===== src/rtl/uart_tx_fifo.sv =====
// UART transmitter with a small byte FIFO in front of it.
// Bytes arrive over a valid/ready handshake and are sent LSB first as
// start bit, PAYLOAD_BITS data bits, then STOP_BITS stop bits. Every bit
// lasts CLK_HZ/BIT_RATE clock cycles. Queued frames go out back to back.
module uart_tx_fifo #(
  parameter int BIT_RATE     = 11520,
  parameter int CLK_HZ       = 50000000,
  parameter int PAYLOAD_BITS = 8,
  parameter int STOP_BITS    = 1,
  parameter int FIFO_DEPTH   = 4
) (
  input  logic                          clk,
  input  logic                          resetn,
  input  logic [7:0]                    tx_data,
  input  logic                          tx_valid,
  output logic                          tx_ready,
  output logic                          uart_txd,
  output logic                          tx_busy,
  output logic [$clog2(FIFO_DEPTH):0]   fifo_level
);

  localparam int CPB      = CLK_HZ / BIT_RATE;
  localparam int STOP_CYC = STOP_BITS * CPB;
  localparam int CW       = $clog2(STOP_CYC + 1);
  localparam int PW       = $clog2(FIFO_DEPTH);
  localparam int LW       = PW + 1;

  localparam logic [CW-1:0] CPB_LAST   = CW'(CPB - 1);
  localparam logic [CW-1:0] STOP_LAST  = CW'(STOP_CYC - 1);
  localparam logic [2:0]    BIT_LAST   = 3'(PAYLOAD_BITS - 1);
  localparam logic [LW-1:0] LEVEL_FULL = LW'(FIFO_DEPTH);

  // Parameter sets the counters and FIFO indexing cannot represent are
  // rejected when the design is elaborated.
  if (CPB < 2) begin : g_cpbCheck
    $error("uart_tx_fifo: CLK_HZ/BIT_RATE must be at least 2");
  end
  if (PAYLOAD_BITS < 5 || PAYLOAD_BITS > 8) begin : g_payloadCheck
    $error("uart_tx_fifo: PAYLOAD_BITS must be in 5..8");
  end
  if (STOP_BITS != 1 && STOP_BITS != 2) begin : g_stopCheck
    $error("uart_tx_fifo: STOP_BITS must be 1 or 2");
  end
  if (FIFO_DEPTH < 2 || (FIFO_DEPTH & (FIFO_DEPTH - 1)) != 0) begin : g_depthCheck
    $error("uart_tx_fifo: FIFO_DEPTH must be a power of two, at least 2");
  end

  typedef enum logic [1:0] {
    IDLE  = 2'd0,
    START = 2'd1,
    DATA  = 2'd2,
    STOP  = 2'd3
  } state_e;

  // FIFO state
  logic [7:0]    mem_q [FIFO_DEPTH];
  logic [PW-1:0] wrPtr_q, wrPtr_d;
  logic [PW-1:0] rdPtr_q, rdPtr_d;
  logic [LW-1:0] level_q, level_d;

  // Serialiser state
  state_e        state_q;
  logic [7:0]    shift_q;
  logic [CW-1:0] bitCnt_q;
  logic [2:0]    bitIdx_q;
  logic          txd_q;

  logic          fifoFull;
  logic          fifoEmpty;
  logic          push;
  logic          pop;
  logic [7:0]    headData;

  assign fifoFull  = (level_q == LEVEL_FULL);
  assign fifoEmpty = (level_q == '0);
  assign tx_ready  = !fifoFull;
  assign push      = tx_valid && !fifoFull;
  assign headData  = mem_q[rdPtr_q];

  // The serialiser takes the head byte when idle, or at the last cycle of
  // the stop period so the next start bit follows with no idle gap.
  assign pop = !fifoEmpty &&
               ((state_q == IDLE) || (state_q == STOP && bitCnt_q == STOP_LAST));

  // Next pointer and level values; a push and pop on the same edge leave
  // the level unchanged.
  always_comb begin
    wrPtr_d = wrPtr_q;
    rdPtr_d = rdPtr_q;
    level_d = level_q;
    if (push) begin
      wrPtr_d = wrPtr_q + 1'b1;
    end
    if (pop) begin
      rdPtr_d = rdPtr_q + 1'b1;
    end
    case ({push, pop})
      2'b10:   level_d = level_q + 1'b1;
      2'b01:   level_d = level_q - 1'b1;
      default: level_d = level_q;
    endcase
  end

  // FIFO pointers and occupancy; reset flushes the queue.
  always_ff @(posedge clk or negedge resetn) begin
    if (!resetn) begin
      wrPtr_q <= '0;
      rdPtr_q <= '0;
      level_q <= '0;
    end else begin
      wrPtr_q <= wrPtr_d;
      rdPtr_q <= rdPtr_d;
      level_q <= level_d;
    end
  end

  // FIFO storage; contents are only meaningful between the pointers.
  always_ff @(posedge clk) begin
    if (push) begin
      mem_q[wrPtr_q] <= tx_data;
    end
  end

  // Frame sequencer: the line bit is registered alongside the state so
  // the pin never glitches.
  always_ff @(posedge clk or negedge resetn) begin
    if (!resetn) begin
      state_q  <= IDLE;
      shift_q  <= '0;
      bitCnt_q <= '0;
      bitIdx_q <= '0;
      txd_q    <= 1'b1;
    end else begin
      case (state_q)
        IDLE: begin
          txd_q    <= 1'b1;
          bitCnt_q <= '0;
          bitIdx_q <= '0;
          if (pop) begin
            shift_q <= headData;
            state_q <= START;
            txd_q   <= 1'b0;
          end
        end
        START: begin
          if (bitCnt_q == CPB_LAST) begin
            bitCnt_q <= '0;
            bitIdx_q <= '0;
            state_q  <= DATA;
            txd_q    <= shift_q[0];
          end else begin
            bitCnt_q <= bitCnt_q + 1'b1;
          end
        end
        DATA: begin
          if (bitCnt_q == CPB_LAST) begin
            bitCnt_q <= '0;
            if (bitIdx_q == BIT_LAST) begin
              state_q <= STOP;
              txd_q   <= 1'b1;
            end else begin
              shift_q  <= shift_q >> 1;
              bitIdx_q <= bitIdx_q + 1'b1;
              txd_q    <= shift_q[1];
            end
          end else begin
            bitCnt_q <= bitCnt_q + 1'b1;
          end
        end
        STOP: begin
          if (bitCnt_q == STOP_LAST) begin
            bitCnt_q <= '0;
            bitIdx_q <= '0;
            if (pop) begin
              shift_q <= headData;
              state_q <= START;
              txd_q   <= 1'b0;
            end else begin
              state_q <= IDLE;
              txd_q   <= 1'b1;
            end
          end else begin
            bitCnt_q <= bitCnt_q + 1'b1;
          end
        end
        default: begin
          state_q <= IDLE;
          txd_q   <= 1'b1;
        end
      endcase
    end
  end

  assign uart_txd   = txd_q;
  assign fifo_level = level_q;
  assign tx_busy    = (state_q != IDLE) || (level_q != '0);

endmodule

===== config.mk =====
export PLATFORM = ihp-sg13g2
export DESIGN_NAME = uart_tx_fifo
export DESIGN_NICKNAME = d
export VERILOG_FILES = /design/src/rtl/uart_tx_fifo.sv
export SDC_FILE = /design/constraint.sdc
export NUM_CORES = 1
export LEC_CHECK = 0
export BUFFER_PORTS_ARGS = -buffer_cell sg13g2_buf_2
export CORE_MARGIN = 20
export CORE_UTILIZATION = 30
export DETAILED_ROUTE_END_ITERATION = 8
export GPL_ROUTABILITY_DRIVEN = 0
export GPL_TIMING_DRIVEN = 0
export PLACE_DENSITY = 0.47
export RECOVER_POWER = 50
export SYNTH_ARGS = -nofsm -noshare
export SYNTH_HDL_FRONTEND = slang
export SYNTH_SLANG_ARGS = --single-unit
export TNS_END_PERCENT = 20

===== constraint.sdc =====
create_clock -name clk -period 1.1 [get_ports clk]
set_input_delay 0.11 -clock clk [delete_from_list [all_inputs] [get_ports clk]]
set_output_delay 0.11 -clock clk [all_outputs]
set_load 0.02 [all_outputs]

===== ihp-sg13g2_excerpts/config.mk =====
# Some lines of ihp-sg13g2/config.mk
# A value set with ?= is a default, which the design's own settings replace.
export DONT_USE_CELLS += \
sg13g2_lgcp_1 \
sg13g2_sighold \
sg13g2_slgcp_1 \
sg13g2_dfrbp_2
export IO_PLACER_V ?= Metal2
export IO_PLACER_H ?= Metal3
export MIN_ROUTING_LAYER    ?= Metal2
export MAX_ROUTING_LAYER    ?= Metal5

===== ihp-sg13g2_excerpts/tech.lef =====
# Some lines of ihp-sg13g2/lef/sg13g2_tech.lef
LAYER Metal2
  TYPE ROUTING ;
  DIRECTION VERTICAL ;
  PITCH 0.48 ;
  WIDTH 0.20 ;
END Metal2
LAYER Metal3
  TYPE ROUTING ;
  DIRECTION HORIZONTAL ;
  PITCH 0.42 ;
  WIDTH 0.20 ;
END Metal3
LAYER Metal4
  TYPE ROUTING ;
  DIRECTION VERTICAL ;
  PITCH 0.48 ;
  WIDTH 0.20 ;
END Metal4
LAYER Metal5
  TYPE ROUTING ;
  DIRECTION HORIZONTAL ;
  PITCH 0.42 ;
  WIDTH 0.20 ;
END Metal5
# Some lines of ihp-sg13g2/lef/sg13g2_stdcell.lef
SITE CoreSite
  CLASS CORE ;
  SIZE 0.48 BY 3.78 ;
END CoreSite

===== ihp-sg13g2_excerpts/setRC.tcl =====
# Some lines of ihp-sg13g2/setRC.tcl
# Resistance in kohm and capacitance in pF, per um of wire. Final timing uses extracted values instead.
set_layer_rc -layer Metal2 -resistance 2.53519E-03 -capacitance 1.69121E-04
set_layer_rc -layer Metal3 -resistance 1.54329E-03 -capacitance 1.82832E-04
set_layer_rc -layer Metal4 -resistance 6.31424E-04 -capacitance 1.66454E-04
set_layer_rc -layer Metal5 -resistance 6.84051E-04 -capacitance 8.57431E-05
set_wire_rc -signal -resistance 2.07259E-03 -capacitance 1.73072E-04
set_wire_rc -clock -resistance 2.48603E-03 -capacitance 1.44812E-04

===== ihp-sg13g2_excerpts/cells.lib =====
/* Parts of the Liberty data used for synthesis and timing (excerpt, values as in the source). It
   holds, for a selection of cell families, the type with the most total area after synthesis of run
   1. It also covers part of the worst setup path after layout of run 1. Some of that path's arcs
   have their delay table, in full. Everything else is left out. */
/* ihp-sg13g2/lib/sg13g2_stdcell_typ_1p20V_25C.lib */
library (sg13g2_stdcell_typ_1p20V_25C) {
  delay_model : table_lookup;
  capacitive_load_unit (1,pf);
  leakage_power_unit : "1pW";
  time_unit : "1ns";
  voltage_unit : "1V";
  nom_temperature : 25;
  nom_voltage : 1.2;
  operating_conditions (sg13g2_stdcell_typ_1p20V_25C) {
    process : 1;
    temperature : 25;
    voltage : 1.2;
  }
  lu_table_template (TIMING_DELAY_7x7ds1) {
    variable_1 : input_net_transition;
    variable_2 : total_output_net_capacitance;
  }
  cell (sg13g2_dfrbpq_1) {
    area : 48.9888;
    cell_leakage_power : 510.516;
    pin (Q) {
      direction : "output";
      function : "IQ";
      timing () {
        related_pin : "CLK";
        timing_sense : non_unate;
        timing_type : rising_edge;
        cell_fall (TIMING_DELAY_7x7ds1) {
          index_1 ("0.0186, 0.0966, 0.174, 0.3294, 0.6408, 1.263, 2.5074");
          index_2 ("0.001, 0.0234, 0.039, 0.0648, 0.108, 0.18, 0.3");
          values ( \
            "0.154285, 0.209118, 0.243731, 0.300859, 0.396453, 0.555453, 0.820278", \
            "0.191894, 0.246853, 0.281603, 0.338701, 0.434144, 0.593605, 0.857955", \
            "0.217177, 0.272107, 0.306819, 0.363899, 0.459339, 0.618299, 0.883161", \
            "0.253708, 0.308658, 0.343414, 0.400468, 0.495945, 0.654813, 0.919667", \
            "0.304544, 0.359502, 0.394272, 0.451322, 0.546755, 0.705678, 0.97054", \
            "0.373717, 0.428682, 0.463415, 0.520528, 0.615938, 0.774976, 1.03977", \
            "0.460282, 0.51517, 0.549932, 0.607023, 0.702482, 0.861511, 1.12629" \
          );
        }
      }
    }
    pin (CLK) {
      direction : "input";
      capacitance : 0.00276968;
      rise_capacitance : 0.00296935;
      fall_capacitance : 0.00253673;
    }
    pin (D) {
      direction : "input";
      capacitance : 0.00141962;
      rise_capacitance : 0.00140953;
      fall_capacitance : 0.00142972;
    }
    pin (RESET_B) {
      direction : "input";
      capacitance : 0.00508666;
      rise_capacitance : 0.00509659;
      fall_capacitance : 0.00507838;
    }
    ff (IQ,IQN) {
      clear : "RESET_B'";
      clocked_on : "CLK";
      next_state : "D";
    }
  }
  cell (sg13g2_mux2_1) {
    area : 18.144;
    cell_leakage_power : 246.339;
    pin (X) {
      direction : "output";
      function : "(!S*A0)+(S*A1)";
    }
    pin (A0) {
      direction : "input";
      capacitance : 0.00278055;
      rise_capacitance : 0.00282301;
      fall_capacitance : 0.00273808;
    }
    pin (A1) {
      direction : "input";
      capacitance : 0.00288461;
      rise_capacitance : 0.0029269;
      fall_capacitance : 0.00284232;
    }
    pin (S) {
      direction : "input";
      capacitance : 0.00505031;
      rise_capacitance : 0.00509659;
      fall_capacitance : 0.00500403;
    }
  }
  cell (sg13g2_nand2_1) {
    area : 7.2576;
    cell_leakage_power : 81.2456;
    pin (Y) {
      direction : "output";
      function : "!(A*B)";
    }
    pin (A) {
      direction : "input";
      capacitance : 0.00288593;
      rise_capacitance : 0.00292764;
      fall_capacitance : 0.00284422;
    }
    pin (B) {
      direction : "input";
      capacitance : 0.00297812;
      rise_capacitance : 0.00309603;
      fall_capacitance : 0.0028602;
    }
  }
  cell (sg13g2_nor2_1) {
    area : 7.2576;
    cell_leakage_power : 82.9235;
    pin (Y) {
      direction : "output";
      function : "!(A+B)";
    }
    pin (A) {
      direction : "input";
      capacitance : 0.00304068;
      rise_capacitance : 0.00301218;
      fall_capacitance : 0.00306918;
    }
    pin (B) {
      direction : "input";
      capacitance : 0.00291906;
      rise_capacitance : 0.00299277;
      fall_capacitance : 0.00284534;
    }
  }
  cell (sg13g2_nor3_2) {
    area : 16.3296;
    pin (Y) {
      direction : "output";
      function : "!(A+B+C)";
      timing () {
        related_pin : "C";
        timing_sense : negative_unate;
        timing_type : combinational;
        cell_rise (TIMING_DELAY_7x7ds1) {
          index_1 ("0.0186, 0.0966, 0.174, 0.3294, 0.6408, 1.263, 2.5074");
          index_2 ("0.001, 0.0468, 0.078, 0.1296, 0.216, 0.36, 0.6");
          values ( \
            "0.0462979, 0.253526, 0.390759, 0.617562, 0.997037, 1.62928, 2.68308", \
            "0.0695274, 0.282839, 0.420789, 0.648393, 1.02916, 1.66096, 2.71514", \
            "0.0837911, 0.313448, 0.451341, 0.678827, 1.05892, 1.69223, 2.74592", \
            "0.103388, 0.372808, 0.514885, 0.74282, 1.1224, 1.75539, 2.80949", \
            "0.131708, 0.469908, 0.631673, 0.872589, 1.25616, 1.88833, 2.94145", \
            "0.171893, 0.606864, 0.806901, 1.08925, 1.50625, 2.1514, 3.20189", \
            "0.229713, 0.794729, 1.05377, 1.40776, 1.91268, 2.63493, 3.73142" \
          );
        }
      }
    }
    pin (A) {
      direction : "input";
      capacitance : 0.00575969;
      rise_capacitance : 0.00569391;
      fall_capacitance : 0.00582547;
    }
    pin (B) {
      direction : "input";
      capacitance : 0.0057518;
      rise_capacitance : 0.00575015;
      fall_capacitance : 0.00575344;
    }
    pin (C) {
      direction : "input";
      capacitance : 0.00557185;
      rise_capacitance : 0.00574315;
      fall_capacitance : 0.00540054;
    }
  }
  cell (sg13g2_xnor2_1) {
    area : 14.5152;
    cell_leakage_power : 194.767;
    pin (Y) {
      direction : "output";
      function : "!(A^B)";
    }
    pin (A) {
      direction : "input";
      capacitance : 0.00562179;
      rise_capacitance : 0.00565498;
      fall_capacitance : 0.0055886;
    }
    pin (B) {
      direction : "input";
      capacitance : 0.00508831;
      rise_capacitance : 0.00510961;
      fall_capacitance : 0.00506701;
    }
  }
}

# --- Yosys cells after proc, flatten, opt, wreduce, memory -nomap -nowiden ---
# Memory sizes are Yosys's and may differ from the RTL's.
# Cells that the tools add are included.
# Widths: inputs -> output; s select.
word_totals:
  ff_bits: 34
  latchBits: 0
  mem_bits_rw: 32
  romBits: 0
  in_bits: 11
  output_inout_bits: 6
  word_cells: 76
  mem_count: 1
memory_table:
  columns: ["memory", "depth", "width", "rd", "rd_ports_with_merged_regs", "wr", "line", "text"]
  rows:
  - ["mem_q", 4, 8, 1, 0, 1, "56", "logic [7:0] mem_q [FIFO_DEPTH];"]
op_classes:
  n_addsub: 6
  n_mul: 0
  n_div: 0
  n_lt_le_gt_ge: 0
  eq_ne: 15
  n_shift: 0
  muxes: 27
  n_bitwise: 0
  n_reduce_logical: 19
op_table:
  columns: ["op", "count"]
  rows:
  - ["$mux 8", 4]
  - ["$pmux 13 s2", 1]
  - ["$pmux 8 s3", 1]
  - ["$add 13x1->13 const B", 1]
  - ["$eq 13x13->1 const B", 1]
  - ["$mux 13", 1]
  - ["$mux 2", 5]
  - ["$ne 2x2->1 const B", 5]
  - ["$mux 3", 3]
  - ["$pmux 3 s3", 1]
  - ["$mux 1", 8]
  - ["$pmux 2 s4", 1]
  - ["$add 3x1->3 const B", 2]
  - ["$eq 2x2->1 const B", 3]
  - ["$eq 3x3->1 const B", 2]
  - ["$pmux 3 s2", 1]
  - ["$reduce_and 3->1", 2]
  - ["$reduce_bool 3->1", 2]
  - ["$reduce_and 5->1", 1]
  - ["$add 2x1->2 const B", 2]
  - ["$eq 2x1->1 const B", 2]
  - ["$ne 2x1->1 const B", 2]
  - ["$pmux 1 s4", 1]
  - ["$reduce_and 4->1", 1]
  - ["other kinds (9)", 14]

# --- Depth between registers and ports, before layout ---
# Gate-level depths: netlist of run 1.
logic_depth:
  word_depth: 7
  depth_mapped: 8
  ltp_nobuf: 6

# --- Worst setup path after synthesis of run 1 ---
# OpenSTA, ideal clock, no wires.
synth_path:
  kind: "reg2reg"
  startpoint: "register level_q[0] (netlist: fifo_level[0])"
  endpoint: "memory mem_q[0][0]"
  setup_time_ns: 0.122
  arrival_ns: 1.139
  required_ns: 0.978
  slack_ns: -0.161
  path_stages_with_launch: 8
  n_path_buf: 1
  period_less_slack_ns: 1.261
  cell_sequence: "dfrbpq_1 nor2_1 nand2_1 and2_1 buf_2 inv_1 nor3_2 mux2_1"
synth_between:
  elab_chain_cells: 5
synth_rtl:
  columns: ["element", "line", "text"]
  rows:
  - ["start: declaration", "59", "logic [LW-1:0] level_q, level_d;"]
  - ["start signal: assignment", "113", "level_q <= level_d;"]
  - ["$eq 3x3->1", "74", "assign fifoFull = (level_q == LEVEL_FULL);"]
  - ["$logic_not 1->1", null, null]
  - ["net tx_ready", "16", "output logic tx_ready,"]
  - ["$logic_and 1x1->1", "77", "assign push = tx_valid && !fifoFull;"]
  - ["$mux 1", "119", "if (push) begin"]
  - ["$mux 1 (implied by the code)", "120", "mem_q[wrPtr_q] <= tx_data;"]
  - ["end: declaration", "56", null]
# The timed path passes the listed nets, and every way through them passes these cells.

# --- Worst setup path after layout of run 1 ---
layout_path:
  startpoint: "register bitCnt_q[11]"
  endpoint: "register level_q[2] (netlist: fifo_level[2])"
layout_between:
  elab_chain_cells: 6
  word_cells_on_any_way: 8
  cone_classes: "eq/ne (3); mux (1); reduce/logical (4)"
layout_rtl:
  columns: ["element", "line", "text"]
  rows:
  - ["start: declaration", "64", "logic [CW-1:0] bitCnt_q;"]
  - ["start signal: assignment", "152", "bitCnt_q <= bitCnt_q + 1'b1;"]
  - ["start signal: assignment", "167", "bitCnt_q <= bitCnt_q + 1'b1;"]
  - ["start signal: assignment", "183", "bitCnt_q <= bitCnt_q + 1'b1;"]
  - ["$eq 13x13->1 (*)", "83", "((state_q == IDLE) || (state_q == STOP && bitCnt_q == STOP_LAST));"]
  - ["$logic_and 1x1->1 (*)", "83", null]
  - ["$logic_or 1x1->1 (*)", "83", null]
  - ["$logic_and 1x1->1 (*)", "82", "assign pop = !fifoEmpty &&"]
  - ["$eq 2x1->1 / $eq 2x2->1 (equally long branches)", "97", "case ({push, pop})"]
  - ["$pmux 3 s2 / $reduce_bool 2->1 (equally long branches)", null, null]
# Every way passes the cells marked *; elsewhere a longest branch is shown, timed or not.
# A chain may end at the register's enable or synchronous reset.

# --- Cells and area after synthesis of run 1, for the excerpt's cell types ---
synth_cells_by_type:
  columns: ["cell", "count", "area_um2"]
  rows:
  - ["dfrbpq_1", 66, 3233.3]
  - ["mux2_1", 48, 870.9]
  - ["xnor2_1", 14, 203.2]
  - ["nor2_1", 20, 145.2]
  - ["nand2_1", 18, 130.6]
  - ["nor3_2", 3, 49.0]
  - ["types not in the excerpt (25)", 79, 1007.0]
  - ["total", 248, 5639.1]

# --- Slew, load and delay along the final worst setup path of run 1 ---
# With extracted wires. A load is pins plus wire; the timer also models wire resistance, so a delay can differ from the table's value at that load.
layout_launch:
  kind: "reg2reg"
  launch_clk_at_ns: 0.3305
layout_path_arcs:
  columns: ["cell", "pins", "edges", "input_wire_delay_ns", "input_slew_ns", "fanout", "load_cap_pF", "cell_delay_ns", "t_out_ns"]
  rows:
  - ["dfrbpq_1", "CLK->Q", "rise->fall", 0.0000, 0.0338, 3, 0.0209, 0.2102, 0.5407]
  - ["nor3_2", "C->Y", "fall->rise", 0.0003, 0.0718, 1, 0.0055, 0.0831, 0.6240]
  - ["nand4_1", "A->Y", "rise->fall", 0.0001, 0.0777, 1, 0.0039, 0.1006, 0.7247]
  - ["buf_2", "A->X", "fall->fall", 0.0000, 0.0868, 2, 0.0172, 0.1148, 0.8396]
  - ["o21ai_1", "A2->Y", "fall->rise", 0.0004, 0.0398, 2, 0.0074, 0.1119, 0.9518]
  - ["buf_1", "A->X", "rise->rise", 0.0000, 0.1074, 1, 0.0070, 0.1035, 1.0554]
  - ["nand2_2", "A->Y", "rise->fall", 0.0001, 0.0400, 4, 0.0266, 0.0925, 1.1480]
  - ["buf_4", "A->X", "fall->fall", 0.0006, 0.0951, 3, 0.0195, 0.1121, 1.2607]
  - ["a221oi_1", "B2->Y", "fall->rise", 0.0002, 0.0313, 1, 0.0024, 0.1245, 1.3854]
layout_path_end:
  arrival_ns: 1.3854
  required_ns: 1.2944
  slack_ns: -0.0910

==> summary.md, run 1 <==
| Metric | Value |
|---|---|
| Crit path max fanout | 4 |
| CTS sink count | 66 |
| CP required | 1290 ps |
| Routed wl Metal4 | 63 um |
| Initial antenna violation count | 0 |
| Final setup vio count | 13 |
| Post-synthesis sequential area ratio | 57.3% |
| NumNets Final | 369 |
| DRC viols | 0 |
| Htree depth | 4 |
| CP top delay family | buffers and inverters |
| Stages on the worst setup path | 8 |
| Clock share of power | 24.7% |
| Metal2 Routed Length | 4840 um |
| Max-Slew Margin vs Limit | 89.6% |
| Yosys top cell area share | 57.3% |
| Total gr overflow | 0 |
| Worst hold path depth | 4 |
| Antenna Nets Post-Route | 0 |
| Multi-input gate area | 2320 sq um |
| Switching Fraction | 19.0% |
| Sequential Power Share | 58.9% |
| Clock Skew | 5.98 ps |
| Avg Vias per Cell | 5.53 |
| Starting Density | 31.2% |
| Compound-Gate Fraction of Synth Area | 3.83% |
| Failing checks | fanout limit, setup timing |
| Logic pwr share | 16.4% |
| Pwr per Cell Area | 1060 nW/um^2 |
| Reg2Reg Depth | 8 |
| I/O pins | 17 |
| Predominant post-synthesis flop cell | dfrbpq_1 |
| I/O Buffers | 16 |
| First-pass detailed-route iteration total | 4 |
| Area delta synth->final | 26.4% |
| Distinct cells, synth | 31 |
| Hold Crit Class | primary input to flip-flop |
| Mux contribution to synthesized area | 20.8% |
| CP max stage cell | dfrbpq_1 |
| Taps Inserted | 0 |
| CP Class | flip-flop to flip-flop |
| Total Neg Setup Slack | -321 ps |
| CP peak stage delay | 210 ps |
| Top post-synthesis cells by area | dfrbpq_1, mux2_1, mux4_1 |
| Post-Syn Area | 5640 sq um |
| Post-synthesis cell count | 248 |
| TritonCTS clock tree | done |
| 1st-iter DRT viols | 48 |
| Die Span Y | 177 um |
| Worst VDD drop | 8.13 mV |
| Worst-margin pin slew | 260 ps |
| Cell chain of the critical path | nor3_2 > nand4_1 > buf_2 > o21ai_1 > buf_1 > nand2_2 > buf_4 > a221oi_1 |
| RSZ-0062 raised after global routing | yes |
| Max-slew violation count | 0 |
| Post-DP HPWL | 6080 um |
| Type of origin of the critical path | flip-flop |
| Root Buffer | buf_4 |
| Largest net degree at the start of global routing | 17 |
| Final hold vios | 0 |
| Avg Cell Area, Syn | 22.7 sq um |
| Filler Cells Inserted | 1102 |
| Setup ws final | -91.0 ps |
| Row count | 35 |
| Global-route wire length before repair | 14700 um |
| Critical path arrival | 1390 ps |
| Simple-Gate Fraction of Synth Area | 10.5% |
| Share of layout cells above drive strength 1 | 22.1% |
| TritonCTS buffer count | 17 |
| WP buf/inv | 3 |
| Fin crit period | 1190 ps |
| Tot Pwr | 7570 uW |
| # diodes | 0 |
| Maxcap violations | 0 |
| Register area | 3250 sq um |
| Tcrit/Tclk final | 108% |
| Max-fanout violation count | 1 |
| Wire length per cell | 24.4 um |
| Ys Warns | 1 |
| Critical path endpoint category | flip-flop |
| Cell taking the most area after synthesis | dfrbpq_1 |
| Max Fclk | 840 MHz |
| DR WL Metal3 | 4140 um |
| Pint | 6130 uW |
| Clock tree buffer depth | 2 |
| Xor/xnor cell area share of the yosys netlist | 5.15% |
| Vias in the first global route | 2289 |
| Latest clock arrival within the worst-skew pair | 330 ps |
| Final WL | 9050 um |
| Die W | 177 um |
| Status | finished with violations |
| Largest family of logic cells by synthesized area | multiplexers |
| LEAKAGE | 0.733 uW |
| Gr usage total | 4.26% |
| Core footprint | 18100 sq um |
| Worst-path clk slew | 30 ps |
| Via count | 2053 |
| Yosys reg bits | 66 |
| Die ar. | 31400 sq um |
| Net Switching | 1440 uW |
cell families after synthesis:
kind of cell,after synthesis
and+or+nand+nor,67
DFF,66
muxes,56
AOI/OAI and AO/OA,21
xor gates and xnor gates,20
buffers and inverters,17
other,1
worst min-delay path, cell delays in order:
cell     delay, ps
buf_2           70
nand2_1         40
mux2_1          90
xnor2_1         50
cells in the final DEF (no fill, tap or decap):
cell,instances
dfrbpq_1,55
mux2_1,48
buf_1,32
tiehi,32
buf_8,26
nor2_1,19
inv_1,18
buf_2,17
xnor2_1,14
dfrbpq_2,11
nand2_2,10
nand2_1,9
a21oi_1,8
mux4_1,8
dlygate4sd3_1,8
o21ai_1,7
xor2_1,6
buf_4,5
nor2_2,4
nor3_2,4
nand3_1,4
and2_1,4
or2_1,3
nand4_1,2
inv_2,2
a221oi_1,2
and3_1,2
a21o_1,2
nor3_1,2
and3_2,1
or3_1,1
nand3b_1,1
inv_4,1
a21oi_2,1
nand2b_1,1
a22oi_1,1
through the flow:
stage               hold slack, ps  setup slack, ps  area (sq um)  cells  utilization (%)
finish                        67.3            -91.0          7130    371             39.4
global route                  75.9             -196          7130    371             39.4
CTS                           54.6             -149          7030    362             38.8
detailed placement             298             -356          6130    307             33.9
global placement               294             -265          6040    295             33.4
floorplan                      207            -42.8          5890    279                -
routing by layer:
layer,vias up,part of all wire (%),track usage (%)
Metal1,1131,-,-
Metal2,910,54,10.2
Metal3,12,46,7.13
Metal4,0,0.70,0
Metal5,-,0,0
cells in the mapped netlist, drive strengths merged (2+ instances only):
cell / number
nor2: 23
nand4: 2
or2: 3
xor2: 6
xnor2: 14
mux2: 48
nand3: 4
and3: 3
nor3: 6
a21o: 2
nand2: 19
o21ai: 7
inv: 7
a221oi: 2
and2: 4
dfrbpq: 66
a21oi: 9
mux4: 8
buf: 10
flip-flops by register name, indices dropped and copies added (netlist names):
signal,cells
rdPtr_q,2
state_q,2
shift_q,8
uart_txd,1
wrPtr_q,2
bitCnt_q,13
fifo_level,3
mem_q,32
bitIdx_q,3
final timing paths:
kind                                        start                   endpoint  slack, ps
max                        bitCnt_q[11]$_DFF_PN0_  fifo_level[2]$_DFFE_PN0P_        -90
min                                      tx_valid  fifo_level[1]$_DFFE_PN0P_         70
max reg2reg                bitCnt_q[11]$_DFF_PN0_  fifo_level[2]$_DFFE_PN0P_        -90
min reg2reg                 bitCnt_q[0]$_DFF_PN0_      bitCnt_q[0]$_DFF_PN0_        290
max in group asynchronous                  resetn     shift_q[0]$_DFFE_PN0P_        590
min in group asynchronous                  resetn      bitCnt_q[9]$_DFF_PN0_        180
power groups by stage:
stage	sequential (uW)	combinational (uW)	clock, uW
finish	4460	1240	1870
global route	4520	1350	2020
CTS	4460	1230	1920
floorplan	4420	903	0
detailed placement	4480	1150	0
global placement	4470	1140	0
cell type report:
cell class	instances	area share (%)
inverter	7	0.662
multi-input combinational	164	32.5
sequential	66	45.6
tie	32	3.26
clock buffer	18	5.60
timing repair buffer	62	9.39
buffer	8	1.88
clock inverter	14	1.07
timing repair:
item	CTS	global route
hold endpoints to repair	32	0
hold buffers	8	0
gates cloned	0	0
setup endpoints to repair	58	56
pin swaps	5	10
setup buffers	17	10
resized for setup	38	10
No activity file was read; power rests on OpenSTA's default activity.
==> inputs of run 2 (changes only) <==
- CORE_MARGIN: 20 -> 25
==> summary.md, run 2 (same netlist as run 1, synthesis figures left out) <==
| Metric | Value |
|---|---|
| Status | finished with violations (unchanged) |
| Failing checks | fanout limit, setup timing (unchanged) |
| LEAKAGE | 0.729 uW (was 0.733 uW) |
| Placed cells | 307 (unchanged) |
| NumNets Final | 367 (was 369) |
| # diodes | 0 (unchanged) |
| Avg Vias per Cell | 5.49 (was 5.53) |
| Flop2flop setup slack | -50 ps (was -90 ps) |
| Share of layout cells above drive strength 1 | 21.7% (was 22.1%) |
| Tcrit/Tclk final | 105% (was 108%) |
| DRC viols | 0 (unchanged) |
| Switching Fraction | 19.1% (was 19.0%) |
| Final setup vio count | 15 (was 13) |
| Hold Crit Class | primary input to flip-flop (unchanged) |
| TritonCTS buffer count | 17 (unchanged) |
| Wire length per cell | 25.1 um (was 24.4 um) |
| Die Span Y | 187 um (was 177 um) |
| 1st-iter DRT viols | 62 (was 48) |
| Htree depth | 4 (unchanged) |
| Global-route wire length before repair | 15000 um (was 14700 um) |
| Core footprint | 18000 sq um (was 18100 sq um) |
| Critical path arrival | 1370 ps (was 1390 ps) |
| Tot Pwr | 7570 uW (about the same) |
| Largest net degree at the start of global routing | 17 (unchanged) |
| Max-slew violation count | 0 (unchanged) |
| Root Buffer | buf_4 (unchanged) |
| Final WL | 9250 um (was 9050 um) |
| Net Switching | 1450 uW (was 1440 uW) |
| Clock Skew | 5.40 ps (was 5.98 ps) |
| CTS sink count | 66 (unchanged) |
| TritonCTS clock tree | done (unchanged) |
| Logic pwr share | 16.5% (was 16.4%) |
| Worst-margin pin slew | 269 ps (was 260 ps) |
| Filler Cells Inserted | 1104 (was 1102) |
| Sequential Power Share | 58.9% (about the same) |
| Worst VDD drop | 9.03 mV (was 8.13 mV) |
| Reg2Reg Depth | 7 (was 8) |
| Final Non-Filler Cells | 368 (was 371) |
| Die ar. | 35000 sq um (was 31400 sq um) |
| RSZ-0062 raised after global routing | yes (unchanged) |
| Reg2reg start | bitCnt_q[10]$_DFF_PN0_ (was bitCnt_q[11]$_DFF_PN0_) |
| Gr usage total | 3.90% (was 4.26%) |
| Via count | 2022 (was 2053) |
| CP Class | flip-flop to flip-flop (unchanged) |
| Fin crit period | 1150 ps (was 1190 ps) |
| Latest clock arrival within the worst-skew pair | 330 ps (about the same) |
| Most flop-heavy register | mem_q (unchanged) |
| Max Fclk | 866 MHz (was 840 MHz) |
| Antenna Nets Post-Route | 0 (unchanged) |
| Register area | 3250 sq um (unchanged) |
| Area delta synth->final | 25.8% (was 26.4%) |
| Multi-input gate area | 2310 sq um (was 2320 sq um) |
| Largest regs | mem_q x32, bitCnt_q x13, shift_q x8 (unchanged) |
| Starting Density | 31.3% (was 31.2%) |
| Worst-path clk slew | 30 ps (about the same) |
| Vias in the first global route | 2266 (was 2289) |
| Row count | 35 (unchanged) |
| Commonest cells after routing, fill and taps aside | dfrbpq_1, mux2_1, tiehi, buf_1, buf_8 (was dfrbpq_1, mux2_1, buf_1, tiehi, buf_8) |
| Maxcap violations | 0 (unchanged) |
| Initial antenna violation count | 0 (unchanged) |
| Final hold vios | 0 (unchanged) |
| Setup ws final | -54.5 ps (was -91.0 ps) |
| Worst reg2reg path endpoint | fifo_level[1]$_DFFE_PN0P_ (was fifo_level[2]$_DFFE_PN0P_) |
| Most common cell after layout, fill and taps aside | dfrbpq_1 (unchanged) |
| Pwr per Cell Area | 1070 nW/um^2 (was 1060 nW/um^2) |
| Crit path max fanout | 4 (unchanged) |
| Clock share of power | 24.6% (was 24.7%) |
| Post-DP HPWL | 6270 um (was 6080 um) |
| First-pass detailed-route iteration total | 4 (unchanged) |
| Max FFs per register | 32 (unchanged) |
| Hold path startpoint | tx_valid (unchanged) |
| Clock tree buffer depth | 2 (unchanged) |
| Pint | 6120 uW (was 6130 uW) |
| Total gr overflow | 0 (unchanged) |
| Max-fanout violation count | 1 (unchanged) |
| CP required | 1310 ps (was 1290 ps) |
| Worst Hold Endpoint | fifo_level[1]$_DFFE_PN0P_ (unchanged) |
| I/O pins | 17 (unchanged) |
| Worst hold path depth | 4 (unchanged) |
| Taps Inserted | 0 (unchanged) |
| Die W | 187 um (was 177 um) |
| Hold slack | 62.0 ps (was 67.3 ps) |
| I/O Buffers | 16 (unchanged) |
| Critical path endpoint category | flip-flop (unchanged) |
| Type of origin of the critical path | flip-flop (unchanged) |
| Max-Slew Margin vs Limit | 89.3% (was 89.6%) |
## run 2: critical path, stage by stage (launching register included)
cell      delay (ps)
dfrbpq_2         190
nor3_2            90
nand4_1          180
o21ai_1          150
buf_1            100
nand2_2           90
mux2_1           160
xnor2_1           80
## run 2: layout make-up
class / instances / share of cell area [%]
multi-input cells: 164 / 32.5
clock buffers: 17 / 5.53
inverters: 7 / 0.665
tie cells: 32 / 3.27
flip-flops and latches: 66 / 45.9
repair buffers: 60 / 9.16
clock inverters: 14 / 1.07
plain buffers: 8 / 1.89
## run 2: power groups by stage
stage / Combinational [uW] / Sequential (uW) / Clock, uW
detailed placement: 1160 / 4480 / 0
floorplan: 903 / 4420 / 0
finish: 1250 / 4460 / 1860
global route: 1380 / 4530 / 2030
CTS: 1230 / 4460 / 1910
global placement: 1140 / 4470 / 0
## run 2: repair_timing
action | CTS | global route
endpoints found under the setup margin | 58 | 52
hold buffers | 8 | 0
setup buffers | 17 | 7
pin swaps | 6 | 10
hold endpoints to repair | 32 | 0
gates resized for setup | 33 | 12
## run 2: worst max path at each step
stage / cells after the start / slack, ps / from / end
final: 7 / -50 / bitCnt_q[10]$_DFF_PN0_ / fifo_level[1]$_DFFE_PN0P_
after global routing: 7 / -160 / bitCnt_q[10]$_DFF_PN0_ / fifo_level[1]$_DFFE_PN0P_
after CTS: 7 / -110 / bitCnt_q[10]$_DFF_PN0_ / fifo_level[1]$_DFFE_PN0P_
after detailed placement: 8 / -370 / state_q[0]$_DFFE_PN0P_ / shift_q[6]$_DFFE_PN0P_
after global placement: 7 / -260 / state_q[0]$_DFFE_PN0P_ / shift_q[5]$_DFFE_PN0P_
after floorplan: 7 / -40 / fifo_level[1]$_DFFE_PN0P_ / mem_q[0][0]$_DFFE_PP_
## run 2: through the flow
| stage | utilization (%) | area (sq um) | TNS, ps | setup slack (ps) |
|---|---|---|---|---|
| floorplan | - | 5890 | -887 | -42.8 |
| global placement | 33.5 | 6040 | -6490 | -263 |
| detailed placement | 34.0 | 6130 | -8440 | -369 |
| CTS | 38.7 | 6980 | -508 | -107 |
| global route | 39.3 | 7090 | -2580 | -161 |
| finish | 39.3 | 7090 | -526 | -54.5 |
## run 2: layer usage
layer	track usage, %	vias up	wire length, um	share of wire (%)
Metal5	0	-	0	0
Metal4	0	0	42	0.45
Metal3	6.48	8	4190	45
Metal2	9.44	895	5020	54
Metal1	-	1119	-	-
==> inputs of run 3 (changes only) <==
- ABC_AREA: not set -> 1
- PLACE_DENSITY: 0.47 -> 0.45
- clock period: 1.1 -> 1.3 ns (I/O delays scaled with it)
==> summary.md, run 3 <==
| Metric | Value |
|---|---|
| Status | finished with violations (unchanged) |
| Failing checks | fanout limit (was fanout limit, setup timing) |
| Worst Hold Endpoint | mem_q[0][6]$_DFFE_PP_ (was fifo_level[1]$_DFFE_PN0P_) |
| Maxcap violations | 0 (unchanged) |
| LEAKAGE | 0.762 uW (was 0.729 uW) |
| CTS sink count | 66 (unchanged) |
| Worst hold path depth | 3 (was 4) |
| Largest regs | mem_q x32, bitCnt_q x13, shift_q x8 (unchanged) |
| Row count | 36 (was 35) |
| Ys Warns | 1 (unchanged) |
| Share of layout cells above drive strength 1 | 17.8% (was 21.7%) |
| Taps Inserted | 0 (unchanged) |
| Final setup vio count | 0 (was 15) |
| Setup ws final | 105 ps (was -54.5 ps) |
| CP required | 1470 ps (was 1310 ps) |
| Critical path endpoint category | flip-flop (unchanged) |
| Sequential Power Share | 50.3% (was 58.9%) |
| Yosys top cell area share | 54.7% (was 57.3%) |
| Starting Density | 31.1% (was 31.3%) |
| Post-Syn Area | 5910 sq um (was 5640 sq um) |
| Reg2reg start | state_q[0]$_DFFE_PN0P_ (was bitCnt_q[10]$_DFF_PN0_) |
| Logic pwr share | 13.2% (was 16.5%) |
| Clock tree buffer depth | 2 (unchanged) |
| Routed wl Metal4 | 218 um (was 42 um) |
| Global-route wire length before repair | 17900 um (was 15000 um) |
| Type of origin of the critical path | flip-flop (unchanged) |
| Htree depth | 4 (unchanged) |
| Max FFs per register | 32 (unchanged) |
| NumNets Final | 492 (was 367) |
| Reg2Reg Depth | 9 (was 7) |
| I/O Buffers | 16 (unchanged) |
| Post-DP HPWL | 8180 um (was 6270 um) |
| Net Switching | 1500 uW (was 1450 uW) |
| DR WL Metal3 | 4640 um (was 4190 um) |
| DRC viols | 0 (unchanged) |
| Latest clock arrival within the worst-skew pair | 300 ps (was 330 ps) |
| Hold Crit Class | primary input to flip-flop (unchanged) |
| Fin crit period | 1190 ps (was 1150 ps) |
| Filler Cells Inserted | 1226 (was 1104) |
| Core footprint | 19000 sq um (was 18000 sq um) |
| Post-synthesis cell count | 383 (was 248) |
| 1st-iter DRT viols | 110 (was 62) |
| Avg Cell Area, Syn | 15.4 sq um (was 22.7 sq um) |
| Crit path max fanout | 8 (was 4) |
| Total gr overflow | 0 (unchanged) |
| Busiest grt layer | Metal2 (unchanged) |
| TritonCTS buffer count | 17 (unchanged) |
| Clock share of power | 36.5% (was 24.6%) |
| Flop2flop setup slack | 110 ps (was -50 ps) |
| RSZ-0062 raised after global routing | yes (unchanged) |
| Initial antenna violation count | 0 (unchanged) |
| # diodes | 0 (unchanged) |
| Via count | 2692 (was 2022) |
| Die W | 190 um (was 187 um) |
| # hold bufs at CTS | 0 (was 8) |
| Pwr per Cell Area | 977 nW/um^2 (was 1070 nW/um^2) |
| Total Neg Setup Slack | 0 ps (was -526 ps) |
| Die ar. | 36200 sq um (was 35000 sq um) |
| Worst-margin pin slew | 256 ps (was 269 ps) |
| Area delta synth->final | 25.5% (was 25.8%) |
| Final WL | 11000 um (was 9250 um) |
| Vias in the first global route | 2813 (was 2266) |
| Max-slew violation count | 0 (unchanged) |
| Final hold vios | 0 (unchanged) |
| Most flop-heavy register | mem_q (unchanged) |
| Metal4 GRT Util | 0% (unchanged) |
| I/O pins | 17 (unchanged) |
| Max Fclk | 837 MHz (was 866 MHz) |
| Largest net degree at the start of global routing | 17 (unchanged) |
| Switching Fraction | 20.6% (was 19.1%) |
| Wire length per cell | 22.4 um (was 25.1 um) |
| Max-fanout violation count | 1 (unchanged) |
| Metal2 Routed Length | 6190 um (was 5020 um) |
| Metal3 Use GR | 6.88% (was 6.48%) |
| Cell taking the most area after synthesis | dfrbpq_1 (unchanged) |
| Tcrit/Tclk final | 91.9% (was 105%) |
| Worst-path clk slew | 30 ps (about the same) |
| Final core occ | 39.0% (was 39.3%) |
| Yosys reg bits | 66 (unchanged) |
| Top post-synthesis cells by area | dfrbpq_1, o21ai_1, nand2_1 (was dfrbpq_1, mux2_1, mux4_1) |
| First-pass detailed-route iteration total | 4 (unchanged) |
| Post-synthesis sequential area ratio | 54.7% (was 57.3%) |
| Grt Metal2 use | 11.2% (was 9.44%) |
| Worst VDD drop | 10.7 mV (was 9.03 mV) |
| Distinct cells, synth | 25 (was 31) |
| Pint | 5750 uW (was 6120 uW) |
| Root Buffer | buf_8 (was buf_4) |
| Placement Setup Slack | -226 ps (was -369 ps) |
| Commonest cells after routing, fill and taps aside | inv_1, o21ai_1, dfrbpq_1, nand2_1, tiehi (was dfrbpq_1, mux2_1, tiehi, buf_1, buf_8) |
| Avg Vias per Cell | 5.46 (was 5.49) |
| Hold slack | 78.0 ps (was 62.0 ps) |
| Critical path arrival | 1370 ps (about the same) |
| Max-Slew Margin vs Limit | 89.8% (was 89.3%) |
| TritonCTS clock tree | done (unchanged) |
| Clock Skew | 11.6 ps (was 5.40 ps) |
| CP Class | flip-flop to flip-flop (unchanged) |
| Antenna Nets Post-Route | 0 (unchanged) |
| Worst reg2reg path endpoint | uart_txd$_DFFE_PN1P_ (was fifo_level[1]$_DFFE_PN0P_) |
| Die Span Y | 190 um (was 187 um) |
| Gr usage total | 4.41% (was 3.90%) |
| Predominant post-synthesis flop cell | dfrbpq_1 (unchanged) |
| Most instantiated cells after synthesis | dfrbpq_1, o21ai_1, nand2_1 (was dfrbpq_1, mux2_1, nor2_1) |
| Hold path startpoint | tx_data[6] (was tx_valid) |
[run 3: cell types whose count changed in the layout (fill, tap and decap cells not counted), sizes merged, moves of 5 or more]
cell	change
xor2	-5
nor3	+8
mux2	-48
a21oi	+15
nor2b	+5
nand3	+8
mux4	-8
nor2	+14
dlygate4sd3	-8
xnor2	-7
o21ai	+59
inv	+48
nand2	+56
[run 3: kinds of logic (layout without fill, tap and decap cells)]
family,after synthesis,in the layout,share of synthesized area [%]
flip-flops,66,66,54.7
AND/OR/NAND/NOR,149,149,21.3
other,1,32,0.123
AO/OA/AOI/OAI,91,91,14.1
XOR/XNOR,8,8,1.97
buffers and inverters,68,147,7.80
[run 3: cell type report]
| class | instances | area [sq um] | share of cell area [%] |
|---|---|---|---|
| Clock buffer | 17 | 749 | 10.1 |
| Clock inverter | 14 | 76.2 | 1.03 |
| Inverter | 55 | 305 | 4.11 |
| Multi-Input combinational cell | 248 | 2220 | 29.9 |
| Timing Repair Buffer | 48 | 428 | 5.77 |
| Buffer | 13 | 167 | 2.25 |
| Tie cell | 32 | 232 | 3.13 |
| Sequential cell | 66 | 3240 | 43.7 |
[run 3: worst max-delay path by stage]
stage	from	to	slack, ps	depth (start not counted)
final	state_q[0]$_DFFE_PN0P_	uart_txd$_DFFE_PN1P_	110	9
after global routing	state_q[1]$_DFFE_PN0P_	bitIdx_q[1]$_DFFE_PN0P_	-7	9
after CTS	fifo_level[0]$_DFFE_PN0P_	mem_q[2][1]$_DFFE_PP_	2	9
after detailed placement	state_q[0]$_DFFE_PN0P_	shift_q[6]$_DFFE_PN0P_	-230	10
after global placement	state_q[0]$_DFFE_PN0P_	shift_q[6]$_DFFE_PN0P_	100	8
after floorplan	fifo_level[0]$_DFFE_PN0P_	mem_q[0][0]$_DFFE_PP_	260	8
[run 3: stage by stage]
stage	total power, uW	area [sq um]	std cells
after floorplan	4290	6130	414
after global placement	4530	6280	430
after detailed placement	4580	6420	449
after CTS	7290	7290	483
after global routing	7590	7420	493
final	7240	7420	493
[run 3: repair_timing]
item	4_1_cts	5_1_grt
pin swaps	1	6
setup buffers	3	10
setup endpoints to repair	28	39
resized for setup	11	16
hold endpoints to repair	0	0
[run 3: critical path: stages (launching register included)]
cell and delay [ps]:
dfrbpq_1 250, nor2_1 90, buf_2 110, buf_4 110, inv_1 50, buf_2 140, nor2_2 60, a221oi_1 90
nand3_1 120, o21ai_1 50
[run 3: per-layer routing]
metal / part of all wire, % / up-vias
Metal5: 0 / -
Metal4: 2.0 / 2
Metal3: 42 / 34
Metal2: 56 / 1194
Metal1: - / 1462
[run 3: power groups by stage]
stage | registers (uW) | clock network, uW | logic, uW
2_1_floorplan | 3650 | 0 | 637
3_3_place_gp | 3660 | 0 | 877
3_5_place_dp | 3660 | 0 | 922
4_1_cts | 3640 | 2700 | 941
5_1_grt | 3680 | 2800 | 1110
6_report | 3640 | 2640 | 959
